[src/rtl/mem_arb_pkg.sv]
// Shared types and default sizing for the instruction/data memory port arbiter.
package mem_arb_pkg;

  localparam int ADDR_W_DEF     = 32;
  localparam int DATA_W_DEF     = 32;
  localparam int STARVE_MAX_DEF = 4;

  typedef enum logic [1:0] {
    IDLE  = 2'd0,
    SRV_I = 2'd1,
    SRV_D = 2'd2
  } arb_state_e;

endpackage

[src/rtl/mem_port_arbiter.sv]
// Arbitrates a fetch port and a load/store port onto one single-ported memory,
// with data priority bounded by a starvation counter that eventually lets a fetch through.
module mem_port_arbiter
  import mem_arb_pkg::*;
#(
  parameter int ADDR_W     = ADDR_W_DEF,
  parameter int DATA_W     = DATA_W_DEF,
  parameter int STARVE_MAX = STARVE_MAX_DEF
) (
  input  logic              clock,
  input  logic              reset,
  input  logic              i_req,
  input  logic [ADDR_W-1:0] i_addr,
  output logic              i_rvalid,
  output logic [DATA_W-1:0] i_rdata,
  input  logic              d_req,
  input  logic              d_we,
  input  logic [ADDR_W-1:0] d_addr,
  input  logic [DATA_W-1:0] d_wdata,
  output logic              d_rvalid,
  output logic [DATA_W-1:0] d_rdata,
  output logic              mem_req,
  output logic              mem_we,
  output logic [ADDR_W-1:0] mem_addr,
  output logic [DATA_W-1:0] mem_wdata,
  input  logic              mem_ack,
  input  logic [DATA_W-1:0] mem_rdata,
  output logic              stall
);

  localparam int CNT_W = (STARVE_MAX > 0) ? $clog2(STARVE_MAX + 1) : 1;
  localparam logic [CNT_W-1:0] CNT_MAX = CNT_W'(STARVE_MAX);

  arb_state_e       r_state;
  logic [CNT_W-1:0] r_starve_cnt;

  logic w_i_elig;
  logic w_d_elig;
  logic w_grant_d;
  logic w_grant_i;

  function automatic logic [CNT_W-1:0] sat_inc(input logic [CNT_W-1:0] cnt);
    return (cnt == CNT_MAX) ? cnt : cnt + CNT_W'(1);
  endfunction

  // A request whose completion pulse is showing is already served; masking it
  // here keeps a still-held request from being granted a second time.
  assign w_i_elig  = i_req & ~i_rvalid;
  assign w_d_elig  = d_req & ~d_rvalid;
  assign w_grant_d = w_d_elig & (~w_i_elig | (r_starve_cnt != CNT_MAX));
  assign w_grant_i = w_i_elig & ~w_grant_d;
  assign stall     = w_i_elig | w_d_elig;

  always_ff @(posedge clock) begin
    if (reset) begin
      r_state      <= IDLE;
      r_starve_cnt <= '0;
      mem_req      <= 1'b0;
      mem_we       <= 1'b0;
      mem_addr     <= '0;
      mem_wdata    <= '0;
      i_rvalid     <= 1'b0;
      d_rvalid     <= 1'b0;
      i_rdata      <= '0;
      d_rdata      <= '0;
    end else begin
      i_rvalid <= 1'b0;
      d_rvalid <= 1'b0;
      case (r_state)
        IDLE: begin
          if (w_grant_d) begin
            r_state      <= SRV_D;
            mem_req      <= 1'b1;
            mem_we       <= d_we;
            mem_addr     <= d_addr;
            mem_wdata    <= d_wdata;
            r_starve_cnt <= w_i_elig ? sat_inc(r_starve_cnt) : '0;
          end else if (w_grant_i) begin
            r_state      <= SRV_I;
            mem_req      <= 1'b1;
            mem_we       <= 1'b0;
            mem_addr     <= i_addr;
            mem_wdata    <= '0;
            r_starve_cnt <= '0;
          end
        end
        SRV_I: begin
          if (mem_ack) begin
            r_state  <= IDLE;
            mem_req  <= 1'b0;
            i_rvalid <= 1'b1;
            i_rdata  <= mem_rdata;
          end
        end
        SRV_D: begin
          if (mem_ack) begin
            r_state  <= IDLE;
            mem_req  <= 1'b0;
            d_rvalid <= 1'b1;
            if (!mem_we) begin
              d_rdata <= mem_rdata;
            end
          end
        end
        default: begin
          r_state <= IDLE;
          mem_req <= 1'b0;
        end
      endcase
    end
  end

endmodule

[config.mk]
export PLATFORM = asap7
export DESIGN_NAME = mem_port_arbiter
export DESIGN_NICKNAME = d
export VERILOG_FILES = /design/src/rtl/mem_arb_pkg.sv /design/src/rtl/mem_port_arbiter.sv
export SDC_FILE = /design/constraint.sdc
export NUM_CORES = 1
export LEC_CHECK = 0
export BUFFER_PORTS_ARGS = -buffer_cell BUFx3_ASAP7_75t_R
export CORE_UTILIZATION = 45
export CORNER = TC
export CTS_BUF_LIST = BUFx4_ASAP7_75t_R BUFx8_ASAP7_75t_R BUFx16f_ASAP7_75t_R
export CTS_CLUSTER_DIAMETER = 30
export DETAILED_ROUTE_END_ITERATION = 16
export PLACE_DENSITY = 0.76
export SYNTH_ARGS = -nofsm -noshare
export SYNTH_HDL_FRONTEND = slang
export SYNTH_SLANG_ARGS = --single-unit
[constraint.sdc]
# times in ps, capacitances in fF
create_clock -name clock -period 200 [get_ports clock]
set_input_delay 10 -clock clock [delete_from_list [all_inputs] [get_ports clock]]
set_output_delay 10 -clock clock [all_outputs]
set_load 2 [all_outputs]
# After elaboration in Yosys (flattened, before gate mapping)
# Index checks and enable logic that the tools add are counted.
# classes
n_mux	19
eq_ne	7
n_bitwise	13
n_reduce_logical	10
n_addsub	1
# op_table
operator	n
$mux 32	4
$mux 3	4
$ne 3x3->1 const B	3
$not 1->1	7
$mux 1	6
$mux 2	3
$reduce_and 2->1	3
$reduce_and 3->1	2
$reduce_or 2->1	3
$and 1x1->1	4
$pmux 2 s2	1
$add 3x1->3 const B	1
$eq 3x3->1 const B	1
$eq 2x1->1 const B	1
$eq 2x2->1 const B	1
$logic_not 2->1	1
$ne 2x1->1 const B	1
$or 1x1->1	2
$pmux 1 s2	1
$reduce_bool 2->1	1
# word_totals
reg_bits	137
out_inout_bits	133
wordCells	60
input_bits	134

# Depth between registers and ports, before layout
# Gate-level depths: netlist (run 1).
# logic_depth
depth_word	10
depth_mapped	7
mapped_depth_nobuf	4

# Worst setup path after synthesis (run 1)
# No wires, ideal clock.
# synth_timing
path_type	flip-flop to flip-flop
startpoint	register i_rvalid
endpoint	register mem_wdata[23]
path_stages_with_launch	6
n_path_buf	1
setup_ps	20.1
synth_period_minus_slack_ps	233.2
path_slack_ps	-33.2
t_required_ps	179.9
t_arrival_ps	213.1
cell_sequence	DFFHQNx1 > NAND2x2 > OA31x2 > OA21x2 > BUFx6f > OA211x2
# synth_between
elab_chain_len	9
elab_cells_between_ends	10
classes_between	mux (1); bitwise (7); reduce/logical (2)
# synth_rtl
item	line_no	text
from (decl)	mem_port_arbiter.sv:14	output logic i_rvalid,
from (signal assigned)	mem_port_arbiter.sv:62	i_rvalid <= 1'b0;
from (signal assigned)	mem_port_arbiter.sv:67	i_rvalid <= 1'b0;
from (signal assigned)	mem_port_arbiter.sv:91	i_rvalid <= 1'b1;
$not 1->1 *	mem_port_arbiter.sv:48	assign w_i_elig = i_req & ~i_rvalid;
$and 1x1->1 *	mem_port_arbiter.sv:48	
$not 1->1	mem_port_arbiter.sv:50	assign w_grant_d = w_d_elig & (~w_i_elig | (r_starve_cnt != CNT_MAX));
$or 1x1->1	mem_port_arbiter.sv:50	
$and 1x1->1	mem_port_arbiter.sv:50	
$not 1->1	mem_port_arbiter.sv:51	assign w_grant_i = w_i_elig & ~w_grant_d;
$and 1x1->1	mem_port_arbiter.sv:51	
$reduce_bool 2->1 (no line)	--	
$reduce_and 2->1 (no line)	--	
to (signal assigned)	mem_port_arbiter.sv:76	mem_wdata <= d_wdata;
to (decl)	mem_port_arbiter.sv:25	output logic [DATA_W-1:0] mem_wdata,
# Every way passes the cells marked *; elsewhere a longest branch is shown, timed or not.
# A chain may end at the register's enable or synchronous reset.

# Worst setup path in the final report (run 1)
# layout_timing
startpoint	register i_rvalid
endpoint	register mem_addr[0]
# layout_between
elab_chain_len	9
elab_cells_between_ends	10
classes_between	mux (1); bitwise (7); reduce/logical (2)
# layout_rtl
item	line_no	text
$not 1->1 *	mem_port_arbiter.sv:48	
$and 1x1->1 *	mem_port_arbiter.sv:48	
$not 1->1	mem_port_arbiter.sv:50	
$or 1x1->1	mem_port_arbiter.sv:50	
$and 1x1->1	mem_port_arbiter.sv:50	
$not 1->1	mem_port_arbiter.sv:51	
$and 1x1->1	mem_port_arbiter.sv:51	
$reduce_bool 2->1 (no line)	--	
$reduce_and 2->1 (no line)	--	
to (signal assigned)	mem_port_arbiter.sv:75	mem_addr <= d_addr;
to (signal assigned)	mem_port_arbiter.sv:82	mem_addr <= i_addr;
to (decl)	mem_port_arbiter.sv:24	output logic [ADDR_W-1:0] mem_addr,
# Marks and branches as above.

==> results of run 1 <==
[worst paths after layout]
kind | startpoint | end | slack, ps | cells after the start
worst max-delay path | i_rvalid | mem_addr[0] | -76 | 8
worst min-delay path | d_addr[14] | mem_addr[14] | -20 | 5
worst max register to register | i_rvalid | mem_addr[0] | -76 | 8
worst min register to register | d_rdata[9] | d_rdata[9] | 86 | 2
[area by class of cell]
class | count | area (sq um) | share of cell area [%]
tap | 102 | 2.974 | 1.620
sequential | 137 | 39.96 | 21.76
timing repair buffer | 1018 | 86.72 | 47.22
clock inverter | 9 | 1.079 | 0.5875
inverter | 139 | 6.211 | 3.382
clock buffer | 23 | 6.576 | 3.580
multi-input combinational | 358 | 40.12 | 21.85
[worst min-delay path: cells and delay by family]
| family | cells | cell delay [ps] |
|---|---|---|
| AOI/OAI and AO/OA | 2 | 42 |
| buffers and inverters | 3 | 48 |
[kinds of logic after synthesis]
group,after synthesis,share of synthesized area [%]
DFF,137,45.90
adders and majority gates,1,0.1508
and+or+nand+nor,150,15.31
buffers and inverters,189,13.00
AOI/OAI and AO/OA,207,25.64
[through the flow]
| step | instance area [sq um] | power (mW) |
|---|---|---|
| after floorplan | 90.57 | 1.377 |
| after global placement | 115.4 | 1.569 |
| after detailed placement | 115.4 | 1.573 |
| after CTS | 156.1 | 2.893 |
| after global routing | 183.7 | 3.174 |
| final | 183.7 | 3.131 |
[flip-flops by register name, summed over array words and instances (netlist names)]
name / cells
mem_wdata: 32
i_rdata: 32
r_starve_cnt: 3
mem_req: 1
d_rvalid: 1
mem_we: 1
i_rvalid: 1
r_state: 2
mem_addr: 32
d_rdata: 32
[Yosys cell counts (all sizes together)]
master | count | area, sq um
NOR2 | 2 | 0.1750
OA31 | 1 | 0.2187
AO31 | 1 | 0.2333
OR4 | 1 | 0.1021
AND2 | 38 | 3.324
NAND2 | 102 | 9.040
AND4 | 3 | 0.3062
INV | 139 | 6.080
AOI21 | 1 | 0.1166
AND3 | 2 | 0.1750
AND5 | 1 | 0.1166
AO32 | 1 | 0.1166
OA211 | 97 | 11.31
OA21 | 71 | 7.246
AO21 | 35 | 3.076
BUF | 50 | 5.234
DFFHQN | 137 | 39.95
OR3 | 1 | 0.08748
MAJ | 1 | 0.1312
[routing by layer]
| metal | vias to the layer above | global-route usage [%] | routed length [um] |
|---|---|---|---|
| M7 | - | 0 | 5 |
| M3 | 1241 | 31.01 | 2298 |
| M4 | 286 | 6.496 | 602 |
| M6 | 2 | 0 | 1 |
| M2 | 5988 | 26.56 | 1208 |
| M5 | 2 | 4.854 | 331 |
| M1 | 4171 | - | - |
[where the power goes]
part           leakage [nW]  switching [mW]  internal, mW
clock                  11.4           0.425         0.728
sequential             30.7          0.0453         0.925
combinational           166           0.410         0.597
[placed cells by master, fill, tap and decap left out, types with 2 or more instances in the layout]
| cell | n |
|---|---|
| INVx1 | 133 |
| BUFx16f | 20 |
| AND4x1 | 3 |
| OA211x2 | 97 |
| AND3x1 | 2 |
| BUFx8 | 2 |
| DFFHQNx1 | 136 |
| NAND2x2 | 62 |
| INVx6 | 3 |
| BUFx3 | 417 |
| BUFx12f | 15 |
| NOR2x1 | 2 |
| BUFx4f | 4 |
| AND2x2 | 24 |
| OA21x2 | 71 |
| INVx5 | 2 |
| INVx2 | 4 |
| BUFx4 | 4 |
| BUFx10 | 2 |
| AND2x4 | 14 |
| AO21x1 | 34 |
| BUFx6f | 38 |
| NAND2x1 | 40 |
| BUFx2 | 539 |
| INVx3 | 5 |
[what timing repair did]
| action | in CTS | in global routing |
|---|---|---|
| pin swaps | 28 | 36 |
| hold buffers | 240 | 299 |
| hold endpoints to repair | 137 | 71 |
| resized for setup | 96 | 33 |
| setup buffers | 104 | 47 |
| endpoints found under the setup margin | 269 | 269 |
| cloned | 20 | 5 |
==> flow_summary_export.csv, run 1 <==
group,metric,value,unit
setup_path,path_delay_family,"buffers and inverters",
cts,cts.htree.levels,4,
placement,post-place-ws,-43.83,ps
global_route,grt_pass1_wl,4492,um
yosys,ys_seq_area_share,45.90,%
global_route,grt_usage,14.20,%
cts,clkTransAtPathRegs,17,ps
routing,vias_per_cell,6.545,
yosys,yosys_register_bits,137,
yosys,yosys_warnings,1,
routing,routed_wirelength,4447,um
routing,wl_per_cell,2.490,um
setup_path,cp_slowest_cell,"DFFHQNx1",
cells_and_area,drive_above_1_share,79.04,%
yosys,synth_fp_nets,818,
placement,place_congestion,0.5458,
setup_path,arrival,364,ps
cells_and_area,stdcell_count,1786,
sta,timing.final.crit_share,137.8,%
sta,timing.fmax,3627,MHz
setup_path,crit_chain,"NAND2x2 -> BUFx6f -> BUFx6f -> AOI21x1 -> BUFx6f -> BUFx6f -> OA21x2 -> OA21x2",
cts,cts-buffers-inserted,17,
sta,worst_slack,-75.69,ps
outcome,violations,"negative hold slack, negative setup slack",
sta,hold_ws,-20.03,ps
power_and_ir_drop,power_density,17050,nW/um^2
setup_path,critPathMostFrequentCell,"BUFx6f",
routing,num_vias,11690,
die,io_pins,267,
worst_hold_path,hold_path_class,"input port to flop",
cts,cts-root-buf,"BUFx4",
yosys,avgSynthCellArea,0.1273,sq um
setup_path,critical_path_peak_fanout,5,
cts,cts_tree,"done",
setup_path,path_class,"flop to flop",
yosys,syn_inst,684,
die,start_util,45.55,%
sta,maxSlewViolCount,0,
sta,tns,-9069,ps
cts,cts_buffer_depth,2,
setup_path,cp-start-kind,"flop",
die,rows,51,
placement,place_inst,1042,
die,die_y,15.91,um
cells_and_area,utilization,96.10,%
setup_path,end_kind,"flop",
routing,firstDrtPassIters,4,
outcome,status,"complete, but fails checks",
setup_path,crit_required,289,ps
setup_path,critPathMaxStageDelay,69,ps
cells_and_area,antenna_cells,0,
sta,worstMarginPinSlew,111.5,ps
yosys,synth_area,87.04,sq um
global_route,overflow,0,
die,design.core.area,191.1,sq um
routing,first_iter_violations,232,
sta,rsz0062_at_grt,"true",
cts,cts_sinks,137,
placement,port_buffers,266,
run,cap_violations,0,
power_and_ir_drop,ir_drop,0.01039,V
die,dieWidth,15.91,um
sta,max_slew_margin,65.15,%
sta,hold_viol,14,
sta,setup_violations,269,
cells_and_area,area_growth,111.0,%
power_and_ir_drop,cellLeakagePower,207.8,nW
routing,ant_nets,0,
sta,finalCriticalPeriod,275.7,ps
global_route,grt_pass1_vias,9054,
cells_and_area,fillers,324,
yosys,synth.distinct_cells,25,
cells_and_area,nets,1805,
cts,clk_latency,112,ps
die,dieArea,253.0,sq um
sta,skew,13.55,ps
placement,post-dp-hpwl,1522,um
global_route,grt_max_degree,62,
routing,post-route-drc-count,0,
setup_path,worst-path-buf-inv,4,
No activity file was read; power rests on OpenSTA's default activity.
==> run 2: changes to the inputs <==
==> constraint.sdc (replaced) <==
# times in ps, capacitances in fF
create_clock -name clock -period 200 [get_ports clock]
set_input_delay 0 -clock clock [delete_from_list [all_inputs] [get_ports clock]]
set_output_delay 0 -clock clock [all_outputs]
set_load 2 [all_outputs]
==> run 2 against run 1 <==
Net effect:
- the run still ends with negative hold slack, negative setup slack unresolved
- via count fell by 0.14%
- sequential cell count is the same
- combinational power is essentially flat
- clock skew decreased by 5.4 ps
- core utilization is 0.64 points lower
- clock power barely moved
- worst hold slack worse by 11 ps
- critical path type unchanged
==> flow_summary_export.csv, run 2 (synthesis gave the netlist of run 1 again) <==
group,metric,value,unit
setup_path,path_class,"flop to flop",
cells_and_area,area_growth,109.6,%
cells_and_area,drive_above_1_share,78.74,%
routing,wl_per_cell,2.530,um
sta,worstMarginPinSlew,106.4,ps
cells_and_area,final_common_cell,"BUFx2",
setup_path,r2r_setup_slack,-62,ps
setup_path,crit_chain,"NAND2x1 -> BUFx6f -> BUFx3 -> AOI21x1 -> BUFx3 -> BUFx3 -> OA21x2 -> OA21x2",
cells_and_area,nets,1777,
sta,maxSlewViolCount,0,
global_route,grt_max_degree,62,
die,die_y,15.91,um
cells_and_area,stdcell_count,1758,
sta,finalCriticalPeriod,261.9,ps
routing,firstDrtPassIters,4,
power_and_ir_drop,power_density,17110,nW/um^2
worst_hold_path,holdPathEnd,"mem_addr[11]",
power_and_ir_drop,ir_drop,0.009333,V
sta,hold_ws,-31.01,ps
cts,cts_tree,"done",
sta,setup_violations,176,
cts,clkTransAtPathRegs,15,ps
die,design.core.area,191.1,sq um
die,dieArea,253.0,sq um
setup_path,r2r_cells,8,
worst_hold_path,min_path_cells,5,
setup_path,critPathMostFrequentCell,"BUFx3",
routing,ant_nets,0,
global_route,grt_pass1_wl,4390,um
cts,cts-buffers-inserted,17,
sta,rsz0062_at_grt,"true",
routing,vias_per_cell,6.641,
placement,post-dp-hpwl,1522,um
setup_path,r2r-end,"mem_addr[2]",
power_and_ir_drop,cellLeakagePower,205.9,nW
die,rows,51,
routing,routed_wirelength,4448,um
setup_path,worst-path-buf-inv,4,
worst_hold_path,hold_path_class,"input port to flop",
cells_and_area,antenna_cells,0,
sta,worst_slack,-61.91,ps
cts,cts.htree.levels,4,
placement,place_congestion,0.5458,
sta,hold_viol,31,
sta,timing.fmax,3818,MHz
routing,first_iter_violations,231,
setup_path,cp_slowest_cell,"DFFHQNx1",
die,dieWidth,15.91,um
run,cap_violations,0,
cells_and_area,final_cell_mix,"BUFx2 (529), BUFx3 (399), DFFHQNx1 (136), INVx1 (134), OA211x2 (97)",
sta,tns,-6876,ps
routing,num_vias,11674,
setup_path,critical_path_peak_fanout,6,
worst_hold_path,worst_hold_startpoint,"i_addr[11]",
die,io_pins,267,
cts,cts_buffer_depth,2,
cts,cts_sinks,137,
outcome,status,"complete, but fails checks",
sta,timing.final.crit_share,131.0,%
setup_path,crit_required,289,ps
cells_and_area,utilization,95.46,%
setup_path,r2r-start,"d_rvalid",
cts,clk_latency,107,ps
placement,place_inst,1042,
sta,max_slew_margin,66.74,%
global_route,grt_usage,13.84,%
global_route,overflow,0,
cells_and_area,final_area,182.4,sq um
placement,port_buffers,266,
die,start_util,45.55,%
cts,cts-root-buf,"BUFx4",
sta,skew,8.126,ps
setup_path,critPathMaxStageDelay,62,ps
placement,place_area,115.4,sq um
setup_path,end_kind,"flop",
setup_path,arrival,351,ps
global_route,grt_pass1_vias,8787,
setup_path,cp-start-kind,"flop",
setup_path,path_delay_family,"buffers and inverters",
placement,post-place-ws,-43.83,ps
routing,post-route-drc-count,0,
outcome,violations,"negative hold slack, negative setup slack",
run 2: worst max path at each step:
stage,from,to,cells past startpoint
3_5_place_dp,r_state[0],d_rdata[6],5
5_1_grt,d_rvalid,mem_addr[2],8
4_1_cts,i_rvalid,stall,4
2_1_floorplan,i_rvalid,mem_wdata[23],5
3_3_place_gp,r_state[0],d_rdata[12],5
6_report,d_rvalid,mem_addr[2],8
run 2: through the flow:
stage	hold WS (ps)	power, mW
2_1_floorplan	-2.830	1.377
3_3_place_gp	15.37	1.569
3_5_place_dp	16.15	1.573
4_1_cts	-70.10	2.876
5_1_grt	-34.30	3.165
6_report	-31.01	3.121
run 2: layout make-up:
cell class	instances	area, sq um
clock buffer	23	6.576
timing repair buffer	990	84.83
inverter	139	6.182
fill	363	8.675
tap	102	2.974
multi-input combinational	358	40.82
sequential	137	39.96
clock inverter	9	1.079
run 2: power breakdown:
part | total, mW | switching, mW | leakage (nW) | internal (mW)
combinational | 0.997 | 0.407 | 164 | 0.590
clock | 1.15 | 0.427 | 11.4 | 0.726
sequential | 0.970 | 0.0442 | 30.7 | 0.925
total | 3.12 | 0.878 | 206 | 2.24
run 2: what timing repair did:
action,4_1_cts,5_1_grt
setup endpoints to repair,201,229
hold endpoints to repair,137,71
gates cloned,23,4
pin swaps,45,40
gates resized for setup,114,34
hold buffers,235,294
setup buffers,67,63
run 2: layer usage:
metal	up-vias	track usage, %	routed length [um]
M6	6	0	1
M1	4115	-	-
M3	1230	29.80	2326
M4	293	5.846	557
M5	6	5.594	307
M2	6024	26.11	1245
M7	-	0	9
run 2: worst reg2reg max path, stage delays in order, from the launching register on:
cell      delay, ps
DFFHQNx1         62
NAND2x1          19
BUFx6f           22
BUFx3            18
AOI21x1          18
BUFx3            29
BUFx3            27
OA21x2           27
OA21x2           25
==> run 3: changes to the inputs <==
--- a/config.mk
+++ b/config.mk
@@ -6,11 +6,13 @@
 export NUM_CORES = 1
 export LEC_CHECK = 0
 export BUFFER_PORTS_ARGS = -buffer_cell BUFx3_ASAP7_75t_R
+export CORE_MARGIN = 1
 export CORE_UTILIZATION = 45
 export CORNER = TC
 export CTS_BUF_LIST = BUFx4_ASAP7_75t_R BUFx8_ASAP7_75t_R BUFx16f_ASAP7_75t_R
 export CTS_CLUSTER_DIAMETER = 30
 export DETAILED_ROUTE_END_ITERATION = 16
+export HOLD_SLACK_MARGIN = 6.0
 export PLACE_DENSITY = 0.76
 export SYNTH_ARGS = -nofsm -noshare
 export SYNTH_HDL_FRONTEND = slang
==> run 3 against run 2 <==
Net effect:
- the run still ends with negative hold slack, negative setup slack unresolved
- worst hold slack worse by 0.87 ps
- core utilization is 0.79 points lower
- register-to-register slack worse by 8 ps
- count of clock-buffer cells in the layout stayed put
- final area is 0.83% lower
- sequential share of layout area is 0.18 points higher
- critical path type unchanged
- largest power group unchanged
==> flow_summary_export.csv, run 3 (synthesis gave the netlist of run 1 again) <==
group,metric,value,unit
die,die_y,15.91,um
sta,maxSlewViolCount,0,
die,dieArea,253.0,sq um
cts,cts_tree,"done",
outcome,violations,"negative hold slack, negative setup slack",
sta,hold_viol,32,
die,start_util,45.55,%
cells_and_area,drive_above_1_share,78.45,%
global_route,grt_usage,14.00,%
placement,port_buffers,266,
setup_path,critical_path_peak_fanout,9,
sta,hold_ws,-31.88,ps
cells_and_area,final_common_cell,"BUFx2",
routing,first_iter_violations,251,
sta,timing.fmax,3708,MHz
routing,ant_nets,0,
routing,wl_per_cell,2.488,um
setup_path,crit_required,291,ps
placement,post-place-ws,-43.83,ps
routing,vias_per_cell,6.568,
cells_and_area,seq_area,39.96,sq um
sta,worst_slack,-69.71,ps
routing,firstDrtPassIters,4,
sta,worstMarginPinSlew,107.2,ps
sta,rsz0062_at_grt,"true",
power_and_ir_drop,cellLeakagePower,203.4,nW
cts,clk_latency,108,ps
placement,post-dp-hpwl,1522,um
cells_and_area,final_cell_mix,"BUFx2 (529), BUFx3 (390), DFFHQNx1 (136), INVx1 (134), OA211x2 (97)",
cells_and_area,nets,1764,
routing,num_vias,11461,
routing,wl_m4,535,um
setup_path,arrival,361,ps
routing,post-route-drc-count,0,
routing,routed_wirelength,4341,um
die,dieWidth,15.91,um
setup_path,cp-start-kind,"flop",
cts,cts_buffer_depth,2,
setup_path,end_kind,"flop",
cells_and_area,area_growth,107.8,%
die,io_pins,267,
global_route,grt_pass1_wl,4424,um
sta,finalCriticalPeriod,269.7,ps
cts,cts.htree.levels,4,
sta,setup_violations,182,
routing,wl_m2,1189,um
sta,max_slew_margin,66.50,%
sta,skew,8.382,ps
power_and_ir_drop,power_density,17150,nW/um^2
die,design.core.area,191.1,sq um
cts,cts-buffers-inserted,17,
power_and_ir_drop,ir_drop,0.008160,V
placement,place_congestion,0.5458,
die,rows,51,
sta,timing.final.crit_share,134.9,%
global_route,grt_pass1_vias,8829,
worst_hold_path,hold_path_class,"input port to flop",
cts,cts-root-buf,"BUFx4",
cells_and_area,utilization,94.67,%
routing,m3_length,2276,um
outcome,status,"complete, but fails checks",
global_route,overflow,0,
cells_and_area,multiInputGateArea,40.65,sq um
cts,cts_sinks,137,
cts,clkTransAtPathRegs,15,ps
run,cap_violations,0,
setup_path,path_class,"flop to flop",
cells_and_area,antenna_cells,0,
global_route,grt_max_degree,62,
cells_and_area,fillers,419,
## run 3: cell type report
class                           count  share of cell area [%]
Inverter                          139                   3.417
Clock buffer                       23                   3.635
Multi-Input combinational cell    358                   22.47
Timing Repair Buffer              977                   46.15
Clock inverter                      9                  0.5964
Sequential cell                   137                   22.09
Tap cell                          102                   1.644
## run 3: critical path, stage by stage (launching register included)
cell      delay [ps]
DFFHQNx1          64
NAND2x1           28
BUFx6f            24
BUFx6f            16
AO31x2            40
BUFx6f            30
AND2x2            23
OA21x2            22
## run 3: repair_timing
action,CTS,global route
resized for setup,114,24
hold buffers,236,293
endpoints found under the hold margin,137,74
setup buffers,67,52
pin swaps,45,44
gates cloned,23,2
endpoints found under the setup margin,201,233
## run 3: routing by layer
metal / track usage (%) / vias to the layer above / part of all wire, %
M1: - / 4089 / -
M2: 26.22 / 5906 / 27
M3: 29.87 / 1174 / 52
M4: 6.527 / 292 / 12
M5: 5.577 / 0 / 7.8
M6: 0 / 0 / 0
M7: 0 / - / 0
## run 3: stage by stage
stage	power, mW	area [sq um]	TNS, ps	instances	hold slack, ps
2_1_floorplan	1.377	90.57	-2806	684	-2.830
3_3_place_gp	1.569	115.4	-4513	1042	15.37
3_5_place_dp	1.573	115.4	-4711	1042	16.15
4_1_cts	2.877	153.8	-5401	1400	-71.84
5_1_grt	3.150	180.9	-8222	1745	-35.18
6_report	3.103	180.9	-7484	1745	-31.88
## run 3: final timing paths
path                             startpoint      endpoint  slack (ps)  depth (start not counted)
worst min-delay path             i_addr[11]  mem_addr[11]         -32                          5
worst min register to register  mem_addr[3]   mem_addr[3]          85                          3
worst max register to register     d_rvalid  mem_addr[27]         -70                          7
worst max-delay path               d_rvalid  mem_addr[27]         -70                          7
## run 3: power breakdown
group,internal [mW],total (mW),switching [mW]
Sequential,0.926,0.971,0.0455
Clock,0.727,1.15,0.426
Combinational,0.578,0.978,0.399
